<file path="src/rtl/alu_hs_pkg.sv">
// Shared opcodes and FSM state type for the handshaked ALU.
// Opcodes above OP_LAST are illegal and return an error result.
package alu_hs_pkg;

  localparam logic [3:0] OP_ADD  = 4'd0;
  localparam logic [3:0] OP_SUB  = 4'd1;
  localparam logic [3:0] OP_MUL  = 4'd2;
  localparam logic [3:0] OP_AND  = 4'd3;
  localparam logic [3:0] OP_OR   = 4'd4;
  localparam logic [3:0] OP_XOR  = 4'd5;
  localparam logic [3:0] OP_GT   = 4'd6;
  localparam logic [3:0] OP_LT   = 4'd7;
  localparam logic [3:0] OP_NOTA = 4'd8;
  localparam logic [3:0] OP_NOTB = 4'd9;
  localparam logic [3:0] OP_SHL  = 4'd10;
  localparam logic [3:0] OP_SHR  = 4'd11;
  localparam int         OP_LAST = 11;

  typedef enum logic {ST_IDLE, ST_MUL} state_e;

endpackage

</file>
<file path="src/rtl/alu_hs_mul.sv">
// Iterative shift-add multiplier: one bit of b per cycle, W cycles per product.
// done and prod are combinational so the caller captures the final iteration on the same edge.
module alu_hs_mul #(
  parameter int W = 8
) (
  input  logic           clk,
  input  logic           rst,
  input  logic           start,
  input  logic [W-1:0]   a,
  input  logic [W-1:0]   b,
  output logic           done,
  output logic [2*W-1:0] prod
);

  localparam int CW = $clog2(W + 1);

  logic [CW-1:0]  cnt_q;
  logic [2*W-1:0] acc_q;
  logic [2*W-1:0] mcand_q;
  logic [W-1:0]   mplier_q;

  always_ff @(posedge clk) begin
    if (rst) begin
      cnt_q    <= '0;
      acc_q    <= '0;
      mcand_q  <= '0;
      mplier_q <= '0;
    end else if (start) begin
      cnt_q    <= CW'(W);
      acc_q    <= '0;
      mcand_q  <= {{W{1'b0}}, a};
      mplier_q <= b;
    end else if (cnt_q != '0) begin
      cnt_q    <= cnt_q - CW'(1);
      acc_q    <= prod;
      mcand_q  <= mcand_q << 1;
      mplier_q <= mplier_q >> 1;
    end
  end

  // Partial sum including the current bit; on the last iteration this is the product.
  assign prod = acc_q + (mplier_q[0] ? mcand_q : '0);
  assign done = (cnt_q == CW'(1));

endmodule

</file>
<file path="src/rtl/alu_hs.sv">
// Handshaked ALU: valid/ready operand intake, registered 2W-bit result with z/c/err flags.
// Single-cycle ops complete in IDLE; MUL hands off to the iterative engine for W cycles.
module alu_hs
  import alu_hs_pkg::*;
#(
  parameter int W      = 8,
  parameter bit SIGNED = 1'b0
) (
  input  logic           clk,
  input  logic           rst,
  input  logic           in_valid,
  output logic           in_ready,
  input  logic [3:0]     op,
  input  logic [W-1:0]   a,
  input  logic [W-1:0]   b,
  output logic           out_valid,
  input  logic           out_ready,
  output logic [2*W-1:0] y,
  output logic           flag_z,
  output logic           flag_c,
  output logic           flag_err
);

  localparam int SW = $clog2(W);

  state_e         state_q, state_d;
  logic           out_valid_q, out_valid_d;
  logic [2*W-1:0] y_q, y_d;
  logic           z_q, z_d, c_q, c_d, err_q, err_d;

  logic           accept, deliver, mul_start, mul_done;
  logic [2*W-1:0] mul_prod, alu_y;
  logic           alu_c, alu_err;
  logic [W:0]     sum;
  logic [W-1:0]   diff, res_w;
  logic [SW-1:0]  shamt;
  logic           gt, lt;

  alu_hs_mul #(.W(W)) u_mul (
    .clk   (clk),
    .rst   (rst),
    .start (mul_start),
    .a     (a),
    .b     (b),
    .done  (mul_done),
    .prod  (mul_prod)
  );

  assign in_ready = (state_q == ST_IDLE) && (!out_valid_q || out_ready);
  assign accept   = in_valid && in_ready;
  assign deliver  = out_valid_q && out_ready;

  assign sum   = {1'b0, a} + {1'b0, b};
  assign diff  = a - b;
  assign shamt = b[SW-1:0];
  assign gt    = SIGNED ? ($signed(a) > $signed(b)) : (a > b);
  assign lt    = SIGNED ? ($signed(a) < $signed(b)) : (a < b);

  always_comb begin
    res_w   = '0;
    alu_c   = 1'b0;
    alu_err = 1'b0;
    case (op)
      OP_ADD:  alu_c = sum[W];
      OP_SUB:  begin res_w = diff; alu_c = (a < b); end
      OP_MUL:  res_w = '0;
      OP_AND:  res_w = a & b;
      OP_OR:   res_w = a | b;
      OP_XOR:  res_w = a ^ b;
      OP_GT:   res_w = {{(W-1){1'b0}}, gt};
      OP_LT:   res_w = {{(W-1){1'b0}}, lt};
      OP_NOTA: res_w = ~a;
      OP_NOTB: res_w = ~b;
      OP_SHL:  res_w = a << shamt;
      OP_SHR:  res_w = a >> shamt;
      default: alu_err = (int'(op) > OP_LAST);
    endcase
    // ADD is the only single-cycle op whose result is wider than W.
    alu_y = (op == OP_ADD) ? {{(W-1){1'b0}}, sum} : {{W{1'b0}}, res_w};
  end

  always_comb begin
    state_d     = state_q;
    out_valid_d = out_valid_q;
    y_d         = y_q;
    z_d         = z_q;
    c_d         = c_q;
    err_d       = err_q;
    mul_start   = 1'b0;
    if (deliver) out_valid_d = 1'b0;
    case (state_q)
      ST_IDLE: begin
        if (accept) begin
          if (op == OP_MUL) begin
            state_d   = ST_MUL;
            mul_start = 1'b1;
          end else begin
            out_valid_d = 1'b1;
            y_d         = alu_y;
            z_d         = (alu_y == '0);
            c_d         = alu_c;
            err_d       = alu_err;
          end
        end
      end
      ST_MUL: begin
        if (mul_done) begin
          state_d     = ST_IDLE;
          out_valid_d = 1'b1;
          y_d         = mul_prod;
          z_d         = (mul_prod == '0);
          c_d         = 1'b0;
          err_d       = 1'b0;
        end
      end
      default: state_d = ST_IDLE;
    endcase
  end

  always_ff @(posedge clk) begin
    if (rst) begin
      state_q     <= ST_IDLE;
      out_valid_q <= 1'b0;
      y_q         <= '0;
      z_q         <= 1'b0;
      c_q         <= 1'b0;
      err_q       <= 1'b0;
    end else begin
      state_q     <= state_d;
      out_valid_q <= out_valid_d;
      y_q         <= y_d;
      z_q         <= z_d;
      c_q         <= c_d;
      err_q       <= err_d;
    end
  end

  assign out_valid = out_valid_q;
  assign y         = y_q;
  assign flag_z    = z_q;
  assign flag_c    = c_q;
  assign flag_err  = err_q;

endmodule

</file>
<file path="config.mk">
export PLATFORM = ihp-sg13g2
export DESIGN_NAME = alu_hs
export DESIGN_NICKNAME = d
export VERILOG_FILES = /design/src/rtl/alu_hs_pkg.sv /design/src/rtl/alu_hs_mul.sv /design/src/rtl/alu_hs.sv
export SDC_FILE = /design/constraint.sdc
export NUM_CORES = 1
export LEC_CHECK = 0
export BUFFER_PORTS_ARGS = -buffer_cell sg13g2_buf_2
export CORE_MARGIN = 22
export CORE_UTILIZATION = 45
export CTS_CLUSTER_DIAMETER = 200
export DETAILED_ROUTE_END_ITERATION = 12
export SETUP_SLACK_MARGIN = 0.5
export SYNTH_ARGS = -nofsm -noshare
export SYNTH_HDL_FRONTEND = slang
export SYNTH_HIERARCHICAL = 1
export SYNTH_SLANG_ARGS = --single-unit
</file>
<file path="constraint.sdc">
create_clock -name clk -period 6.5 [get_ports clk]
set_input_delay 1.3 -clock clk [delete_from_list [all_inputs] [get_ports clk]]
set_output_delay 1.3 -clock clk [all_outputs]
set_load 0.03 [all_outputs]
</file>
==> results of run 1 <==
report_power, final:
part | switching (µW) | internal (µW) | total [µW]
registers | 16.0 | 577 | 593
logic | 225 | 105 | 330
clock network | 156 | 375 | 532
total | 397 | 1060 | 1460
cells in the mapped netlist (5+ instances only):
| library cell | n |
|---|---|
| mux4_1 | 5 |
| and4_1 | 5 |
| buf_2 | 19 |
| mux2_1 | 20 |
| xnor2_1 | 29 |
| nand2_1 | 136 |
| or2_1 | 16 |
| dfrbpq_1 | 65 |
| nand4_1 | 17 |
| xor2_1 | 18 |
| nor3_1 | 41 |
| a21oi_1 | 93 |
| and2_1 | 30 |
| nor4_1 | 15 |
| nor2b_1 | 21 |
| nand3_1 | 40 |
| nand2b_1 | 19 |
| inv_1 | 26 |
| o21ai_1 | 53 |
| a22oi_1 | 19 |
| nand3b_1 | 6 |
| nor2_1 | 93 |
| a21o_1 | 12 |
| buf_1 | 63 |
| a221oi_1 | 25 |
| and3_1 | 9 |
| buf_4 | 7 |
cells by family after synthesis:
| kind of cell | count (synthesis) | synth area share |
|---|---|---|
| AND/OR/NAND/NOR | 463 | 0.349 |
| other | 2 | 0.00127 |
| AO/OA/AOI/OAI | 202 | 0.179 |
| buffers and inverters | 118 | 0.0834 |
| multiplexers | 25 | 0.0485 |
| flip-flops | 65 | 0.279 |
| XOR/XNOR | 47 | 0.0598 |
worst register-to-register path, stage delays in order (launching register included):
cell,delay (ns)
dfrbpq_1,0.24
nor2_2,0.08
o21ai_1,0.13
a221oi_1,0.36
a221oi_1,0.33
o21ai_1,0.27
a21oi_1,0.12
or4_1,0.26
a221oi_1,0.32
nand3_1,0.16
xnor2_1,0.14
xnor2_1,0.14
nor4_1,0.19
mux2_1,0.14
nand2b_1,0.06
o21ai_1,0.04
per-layer routing:
layer   global-route usage  vias to the layer above  share of wire
Metal4                   0                        2          0.038
Metal3               0.136                      207           0.44
Metal2               0.221                     3044           0.52
Metal5                   0                        -        0.00052
Metal1                   -                     3407              -
cell type report:
| type | count | area [µm²] | area share |
|---|---|---|---|
| Tie cell | 65 | 472 | 0.0366 |
| Clock inverter | 15 | 81.6 | 0.00633 |
| Multi-Input combinational cell | 737 | 7270 | 0.564 |
| Timing Repair Buffer | 125 | 987 | 0.0766 |
| Sequential cell | 65 | 3180 | 0.247 |
| Clock buffer | 17 | 749 | 0.0581 |
| Inverter | 27 | 152 | 0.0118 |
layout by cell type (no fill, tap or decap), types with 15 or more instances in the layout:
master    netlist  routed
buf_1          63      81
nor2b_1        21      21
a21oi_1        93      93
and2_1         30      30
inv_1          26      41
o21ai_1        53      53
buf_2          19      44
nand2_1       136     136
nand3_1        40      40
nand4_1        17      17
buf_16          1      16
nand2b_1       19      19
nor4_1         15      15
nor2_1         93      93
xor2_1         18      18
nor3_1         41      41
dfrbpq_1       65      65
a22oi_1        19      19
or2_1          16      16
mux2_1         20      20
xnor2_1        29      29
a221oi_1       25      25
tiehi           2      65
final timing paths:
check                           slack, ns  endpoint             start  cells after the start
worst max register to register       3.39    flag_z  u_mul/mcand_q[1]                     15
worst max-delay path                 3.39    flag_z  u_mul/mcand_q[1]                     15
worst min register to register       0.29      y[5]              y[5]                      2
worst min-delay path                 0.29      y[5]              y[5]                      2
flip-flops by register name, summed over array words and instances, names as in the netlist:
name,cells
u_mul/cnt_q,4
u_mul/mcand_q,16
out_valid,1
flag_c,1
u_mul/mplier_q,8
y,16
u_mul/acc_q,16
flag_z,1
state_q,1
flag_err,1
through the flow:
step | instances | worst slack [ns]
final | 1051 | 3.39
after global routing | 1051 | 3.05
after CTS | 1051 | 3.39
after detailed placement | 1019 | 3.33
after global placement | 1019 | 3.39
after floorplan | 985 | 3.65
==> qor.txt, run 1 <==
Post-Syn Area = 0.0114 mm²
quantity of I/O buffers inserted on ports = 44
CP peak stage delay = 0.36 ns
Metal3 routed wirelength = 11800 µm
Post-CTS Hold Fix Bufs = 0
failing checks = fanout limit
Worst setup EP type = flop
grt total ovfl = 0
fraction of layout cells with a size suffix above 1 = 0.0657
Metal2 wire length = 13900 µm
skew final = 0.00581 ns
Seq/Total Area, Yosys = 0.279
count of cell types in the netlist = 36
required time of the worst setup path = 6.67 ns
Synthesis Warnings = 4
Synth area leaders = dfrbpq_1 28%, nand2_1 8.6%, a21oi_1 7.4%, nor2_1 5.9%, o21ai_1 4.2%
initial antenna violation count = 0
Final Routed Wirelength = 26700 µm
num rows = 41
Tmin final = 3.11 ns
worst hold path type = reg -> reg
outcome = finished, violations left
DP Area = 0.0121 mm²
via count = 6660
CTS tree = done
CTS Buffer Depth = 2
worst path cell trace = nor2_2, o21ai_1, a221oi_1, a221oi_1, o21ai_1, a21oi_1, or4_1, a221oi_1, nand3_1, xnor2_1, xnor2_1, nor4_1, mux2_1, nand2b_1, o21ai_1
Final #Nets = 1062
worst hold slack = 0.294 ns
Top FF cell, synth = dfrbpq_1
CTS H-tree depth = 4
Worst-Skew Late Latency = 0.30 ns
Resized Gates After CTS = 0
Post-Syn Area per Cell = 12.4 µm²
peak supply drop = 0.00924 V
clock sinks = 65
Pleak = 0.778 µW
fmax = 0.321 GHz
CTS root buffer = buf_8
Tot Pwr = 1460 µW
io pins = 45
DR WL Metal4 = 1000 µm
Initial Util = 0.464
tap cells = 0
pin count of the biggest net entering global routing = 17
Final Cycle Share = 0.479
synth-to-layout area growth = 12.9%
Ant. Diodes = 0
Slew HR = 0.833
pins over their slew limit = 0
post-synth top area share = 0.279
synthesis-stage register bit count = 65
CP max FO = 6
post-synth top area cell = dfrbpq_1
vias in the first global route = 6489
Avg WL per Cell = 25.4 µm
TritonCTS buffer count = 17
worst slew pin tran = 0.418 ns
Fillers = 1518
die area = 0.0413 mm²
Avg Vias per Cell = 6.34
CP bufs+invs = 0
Routed Antenna Nets = 0
chip width = 203 µm
# Post-CTS Setup Buffers = 0
Iter 0 DRT Violations = 503
TritonRoute pass-1 iters = 4
Die H = 203 µm
RD Place Congestion = 0.523
Post-DP HPWL = 21200 µm
setup violators final = 0
RSZ-0062 raised after global routing = false
final hold vios = 0
GRT Total Usage = 0.0868
design area = 0.0129 mm²
worst path arrival time = 3.29 ns
critical path type = reg -> reg
Core Region = 0.0246 mm²
P per Cell Area = 113 mW/mm²
Mapped Cells = 922
Max Cap Viol = 0
CP delay by family, top = compound AO/OA/AOI/OAI gates
post-route setup TNS = 0 ns
clk slew on worst S/H paths = 0.03 ns
CP max-delay cell = a221oi_1
DRC Markers = 0
max-fanout violation count = 1
final design utilization = 0.524
Worst setup SP type = flop
first-pass GRT wire length = 42200 µm
Note: power is estimated with default switching activity, not from simulation.
==> inputs of run 2 (changes only) <==
ABC_AREA = 1   (was default)
PLACE_DENSITY = 0.66   (was default)
clock period = 2.6 ns   (was 6.5 ns; I/O delays follow)
==> run 2 against run 1 <==
  * The run still ends with fanout limit unresolved
  * Non-clock buffer count down 14
  * Combinational power rose to 3.1 times the previous value
  * Critical path depth up 8
  * Utilization up 3.2 points
  * Area after synthesis down 19%
  * Power rose to 2.8 times the previous value
  * First-iteration DRC count down 22%
  * Clock skew down 0.0028 ns
  * Critical path type unchanged
  * Critical endpoint unchanged
  * Largest power group unchanged
  * Highest routed layer unchanged
==> qor.txt, run 2 <==
final design utilization = 0.556
vias in the first global route = 5436
Die H = 188 µm
TritonRoute pass-1 iters = 5
Post-synth top cells = 110 x nand2_1, 98 x inv_1, 95 x a21oi_1, 79 x o21ai_1
CTS root buffer = buf_8
P per Cell Area = 368 mW/mm²
simple-gate area share of the yosys netlist = 0.314
Worst setup EP type = flop
Iter 0 DRT Violations = 390
via count = 5565
combinational power share = 0.253
share of total power in sequential cells = 0.424
CP peak stage delay = 0.21 ns
CP delay by family, top = buffers and inverters
synthesis-stage register bit count = 65
Avg Vias per Cell = 5.95
CTS Buffer Depth = 2
Seq/Total Area, Yosys = 0.344
Mapped Cells = 767
pins over their slew limit = 0
worst hold path type = reg -> reg
Post-Syn Area = 0.00927 mm²
count of cell types in the netlist = 33
critical path type = reg -> reg
post-synth top area cell = dfrbpq_1
fmax = 0.451 GHz
Max Cap Viol = 0
Fillers = 1174
most frequent cell after synthesis = nand2_1
Synth area leaders = dfrbpq_1 34%, a21oi_1 9.3%, nand2_1 8.6%, o21ai_1 7.7%, inv_1 5.8%
XOR/XNOR share of the synthesized area = 0.0298
DRC Markers = 0
Core Region = 0.0200 mm²
setup violators final = 0
Post-Syn Area per Cell = 12.1 µm²
Critical Path Stages = 23
worst slew pin tran = 0.382 ns
io pins = 45
first-pass GRT wire length = 33200 µm
required time of the worst setup path = 2.78 ns
most common cell after layout, fill and taps aside = inv_1
RD Place Congestion = 0.553
final cell count without fillers = 936
multiplexer area fraction after synthesis = 0.00196
num rows = 37
Worst setup SP type = flop
CTS H-tree depth = 4
Post-CTS Hold Fix Bufs = 0
Synthesis Warnings = 4
chip width = 188 µm
hold path depth = 2
Worst-Skew Late Latency = 0.30 ns
largest family of logic cells by synthesized area = simple AND/OR/NAND/NOR gates
Clock Power Share = 0.323
TritonCTS buffer count = 17
Tmin final = 2.22 ns
fraction of layout cells with a size suffix above 1 = 0.142
area of the multi-input gates = 0.00518 mm²
die area = 0.0352 mm²
Psw = 1160 µW
Top FF cell, synth = dfrbpq_1
Compound-Gate Fraction of Synth Area = 0.209
Initial Util = 0.463
clock sinks = 65
Power Internal = 2930 µW
peak supply drop = 0.0190 V
switching part of the total = 0.284
quantity of I/O buffers inserted on ports = 44
CTS tree = done
skew final = 0.00306 ns
Routed Antenna Nets = 0
Final Routed Wirelength = 20800 µm
Final Cycle Share = 0.853
Post-DP HPWL = 16500 µm
CP max FO = 5
Pleak = 0.607 µW
final hold vios = 0
CP bufs+invs = 16
Slew HR = 0.848
post-synth top area share = 0.344
tap cells = 0
GRT Total Usage = 0.0801
Reg2Reg Depth = 23
Final #Nets = 947
register area = 0.00319 mm²
pin count of the biggest net entering global routing = 17
CP max-delay cell = dfrbpq_2
failing checks = fanout limit
CP most frequent cell = buf_1
synth-to-layout area growth = 20.0%
Avg WL per Cell = 22.2 µm
DP Cell Count = 880
grt total ovfl = 0
Ant. Diodes = 0
max-fanout violation count = 1
worst path arrival time = 2.40 ns
post-route setup TNS = 0 ns
RSZ-0062 raised after global routing = true
outcome = finished, violations left
clk slew on worst S/H paths = 0.03 ns
worst path cell trace = buf_8, a21oi_2, o21ai_1, buf_1, buf_2, buf_1, buf_1, buf_1, buf_2, buf_1, buf_1, buf_1, buf_1, buf_1, buf_1, buf_1, buf_1, buf_1, xor2_1, nor4_2, nand4_1, and2_1, a21oi_2
initial antenna violation count = 0
most used cells in the layout excluding fill and tap cells = 111 x inv_1, 108 x nand2_1, 93 x a21oi_1, 79 x o21ai_1
[run 2: cell types whose count changed after synthesis, sizes merged, moves of 21 or more]
cell / change
and2: -28
inv: +72
buf: -54
nor3: -26
nor2: -22
a221oi: -21
o21ai: +26
[run 2: what timing repair did]
action / CTS / global route
setup endpoints to repair: 1 / 4
setup buffers: 21 / 3
gates resized for setup: 6 / 9
gates cloned: 0 / 0
pin swaps: 5 / 5
[run 2: area by class of cell]
| type | count | share of cell area |
|---|---|---|
| Sequential cell | 65 | 0.287 |
| Clock inverter | 15 | 0.00734 |
| Clock buffer | 17 | 0.0674 |
| Timing Repair Buffer | 111 | 0.0817 |
| Tie cell | 65 | 0.0424 |
| Multi-Input combinational cell | 564 | 0.466 |
| Inverter | 99 | 0.0489 |
[run 2: worst min-delay path: stages, from the launching register on]
cell and delay, ns:
dfrbpq_1 0.17, inv_1 0.03, a21oi_1 0.05
[run 2: per-layer routing]
layer,up-vias,share of wire,track usage,wire (µm)
Metal2,2504,0.50,0.197,10400
Metal1,2852,-,-,-
Metal5,-,0.00034,0,7
Metal4,6,0.052,0.00201,1080
Metal3,203,0.45,0.129,9340
[run 2: kinds of logic after synthesis]
group,after synthesis
and+or+nand+nor,339
AOI/OAI and AO/OA,205
buffers and inverters,136
DFF,65
xor gates and xnor gates,19
other,2
muxes,1
[run 2: worst paths after layout]
kind,startpoint,endpoint,slack [ns]
setup / recovery,u_mul/mplier_q[0],flag_z,0.38
hold / removal,u_mul/mcand_q[15],u_mul/mcand_q[15],0.29
setup reg to reg,u_mul/mplier_q[0],flag_z,0.38
hold reg to reg,u_mul/mcand_q[15],u_mul/mcand_q[15],0.29
[run 2: through the flow]
step / power [µW] / area, µm² / setup WS (ns) / hold slack [ns]
floorplan: 2450 / 9730 / 0.648 / 0.266
global placement: 2710 / 10100 / 0.426 / 0.279
detailed placement: 2740 / 10100 / 0.278 / 0.280
CTS: 4080 / 11100 / 0.518 / 0.288
global route: 4290 / 11100 / 0.258 / 0.299
finish: 4090 / 11100 / 0.381 / 0.285
[run 2: power by group through the flow]
stage	combinational, µW	sequential [µW]	clock, µW
floorplan	710	1740	0
global placement	973	1740	0
detailed placement	997	1750	0
CTS	1010	1730	1340
global route	1150	1750	1390
finish	1030	1740	1320
==> inputs of run 3 (changes only) <==
PLACE_DENSITY = default   (was 0.66)
clock period = 2.8 ns   (was 2.6 ns; I/O delays follow)
==> run 3 against run 2 <==
  * Largest power group unchanged
  * Via count decreased by 0.88%
  * Sequential share of layout area increased by 0.22 points
  * Routed wire length increased by 1.8%
  * Clock skew increased by 0.0036 ns
  * Flip-flop and latch count unchanged
  * Critical path type unchanged
  * Highest routed layer unchanged
  * The flow still finishes with violations (fanout limit)
  * Clock power decreased by 7%
==> qor.txt, run 3 (synthesized netlist as in run 2, its figures left out) <==
DRC Markers = 0
fmax = 0.463 GHz
Final Cycle Share = 0.771
DR WL Metal4 = 886 µm
first-pass GRT wire length = 33100 µm
CP max FO = 6
quantity of I/O buffers inserted on ports = 44
Avg Vias per Cell = 5.96
Worst-Skew Late Latency = 0.30 ns
register area = 0.00319 mm²
Final Routed Wirelength = 21100 µm
Max Cap Viol = 0
P per Cell Area = 346 mW/mm²
fraction of layout cells with a size suffix above 1 = 0.136
io pins = 45
Metal3 routed wirelength = 9780 µm
CTS tree = done
hold path depth = 2
Metal2 wire length = 10400 µm
Post-DP HPWL = 17100 µm
Worst setup SP type = flop
final design utilization = 0.552
Iter 0 DRT Violations = 354
CTS Buffer Depth = 2
tap cells = 0
area of the multi-input gates = 0.00518 mm²
vias in the first global route = 5289
Slew HR = 0.849
pins over their slew limit = 0
critical path type = reg -> reg
chip width = 188 µm
max-fanout violation count = 1
Fillers = 1160
Worst R2R Start = u_mul/mplier_q[0]
Tmin final = 2.16 ns
Reg2Reg Setup Slack = 0.64 ns
Reg2Reg Depth = 21
worst hold path type = reg -> reg
Ant. Diodes = 0
TritonRoute pass-1 iters = 5
final hold vios = 0
skew final = 0.00669 ns
synth-to-layout area growth = 19.0%
worst hold slack = 0.291 ns
RSZ-0062 raised after global routing = false
Worst setup EP type = flop
outcome = finished, violations left
grt total ovfl = 0
Pleak = 0.616 µW
CTS H-tree depth = 4
num rows = 37
GRT Total Usage = 0.0800
CTS root buffer = buf_8
pin count of the biggest net entering global routing = 17
reg2reg end = flag_z
Routed Antenna Nets = 0
hold_sp = u_mul/mcand_q[15]
peak supply drop = 0.00643 V
TritonCTS buffer count = 17
post-route setup TNS = 0 ns
clk slew on worst S/H paths = 0.03 ns
Initial Util = 0.463
worst path arrival time = 2.33 ns
worst slew pin tran = 0.379 ns
Avg WL per Cell = 22.9 µm
required time of the worst setup path = 2.97 ns
Final #Nets = 936
most used cells in the layout excluding fill and tap cells = 113 x inv_1, 108 x nand2_1, 94 x a21oi_1, 79 x o21ai_1
failing checks = fanout limit
most common cell after layout, fill and taps aside = inv_1
RD Place Congestion = 0.559
via count = 5516
clock sinks = 65
die area = 0.0352 mm²
setup violators final = 0
Core Region = 0.0200 mm²
initial antenna violation count = 0
Die H = 188 µm
hold worst-path end = u_mul/mcand_q[15]
-- run 3: area by class of cell --
class | instances | share of cell area
tie | 65 | 0.0428
clock buffer | 17 | 0.0679
inverter | 99 | 0.0490
multi-input combinational | 564 | 0.470
timing repair buffer | 100 | 0.0745
sequential | 65 | 0.289
clock inverter | 15 | 0.00740
-- run 3: how the worst max path moves through the flow --
| stage | start | endpoint | slack, ns | cells after the start |
|---|---|---|---|---|
| floorplan | u_mul/mplier_q[0] | flag_z | 0.85 | 24 |
| global placement | b[1] | flag_z | 0.58 | 16 |
| detailed placement | u_mul/mplier_q[0] | flag_z | 0.49 | 21 |
| CTS | u_mul/mplier_q[0] | flag_z | 0.52 | 21 |
| global route | u_mul/mplier_q[0] | flag_z | 0.49 | 21 |
| finish | u_mul/mplier_q[0] | flag_z | 0.64 | 21 |
-- run 3: power breakdown --
part / switching [µW] / internal, µW
Sequential: 83.2 / 1530
Clock: 364 / 870
Combinational: 645 / 321
Total: 1090 / 2720
-- run 3: timing repair --
| item | CTS | global route |
|---|---|---|
| setup buffers | 0 | 14 |
| endpoints found under the setup margin | 1 | 1 |
| resized for setup | 1 | 8 |
| pin swaps | 0 | 8 |
| hold buffers | 0 | 0 |
| gates cloned | 0 | 0 |
-- run 3: critical path: stages (launching register included) --
cell and delay (ns):
dfrbpq_2 0.21, buf_8 0.09, a21oi_2 0.06, o21ai_1 0.17
nand2_2 0.10, nand3_1 0.06, nand3_1 0.09, nand2_2 0.05
nand2_2 0.05, nand3_1 0.07, nand3_1 0.10, nand2_2 0.06
nand2_1 0.05, nand2_1 0.05, nand2_1 0.07, xnor2_1 0.11
inv_1 0.09, nor4_2 0.15, nor2b_1 0.13, nand4_1 0.12
and2_1 0.10, a21oi_2 0.05
-- run 3: layer usage --
layer   track usage  vias to the layer above  share of wire
Metal2        0.192                     2485           0.49
Metal4      0.00101                        6          0.042
Metal5            0                        -         0.0038
Metal3        0.134                      206           0.46
Metal1            -                     2819              -
-- run 3: metrics by stage --
stage	cell area, µm²	setup WS, ns	total power (µW)	instances
global placement	10000	0.578	2520	879
detailed placement	10000	0.491	2540	879
global route	11000	0.488	4010	925
finish	11000	0.641	3810	925
floorplan	9730	0.848	2280	830
CTS	10900	0.517	3790	911
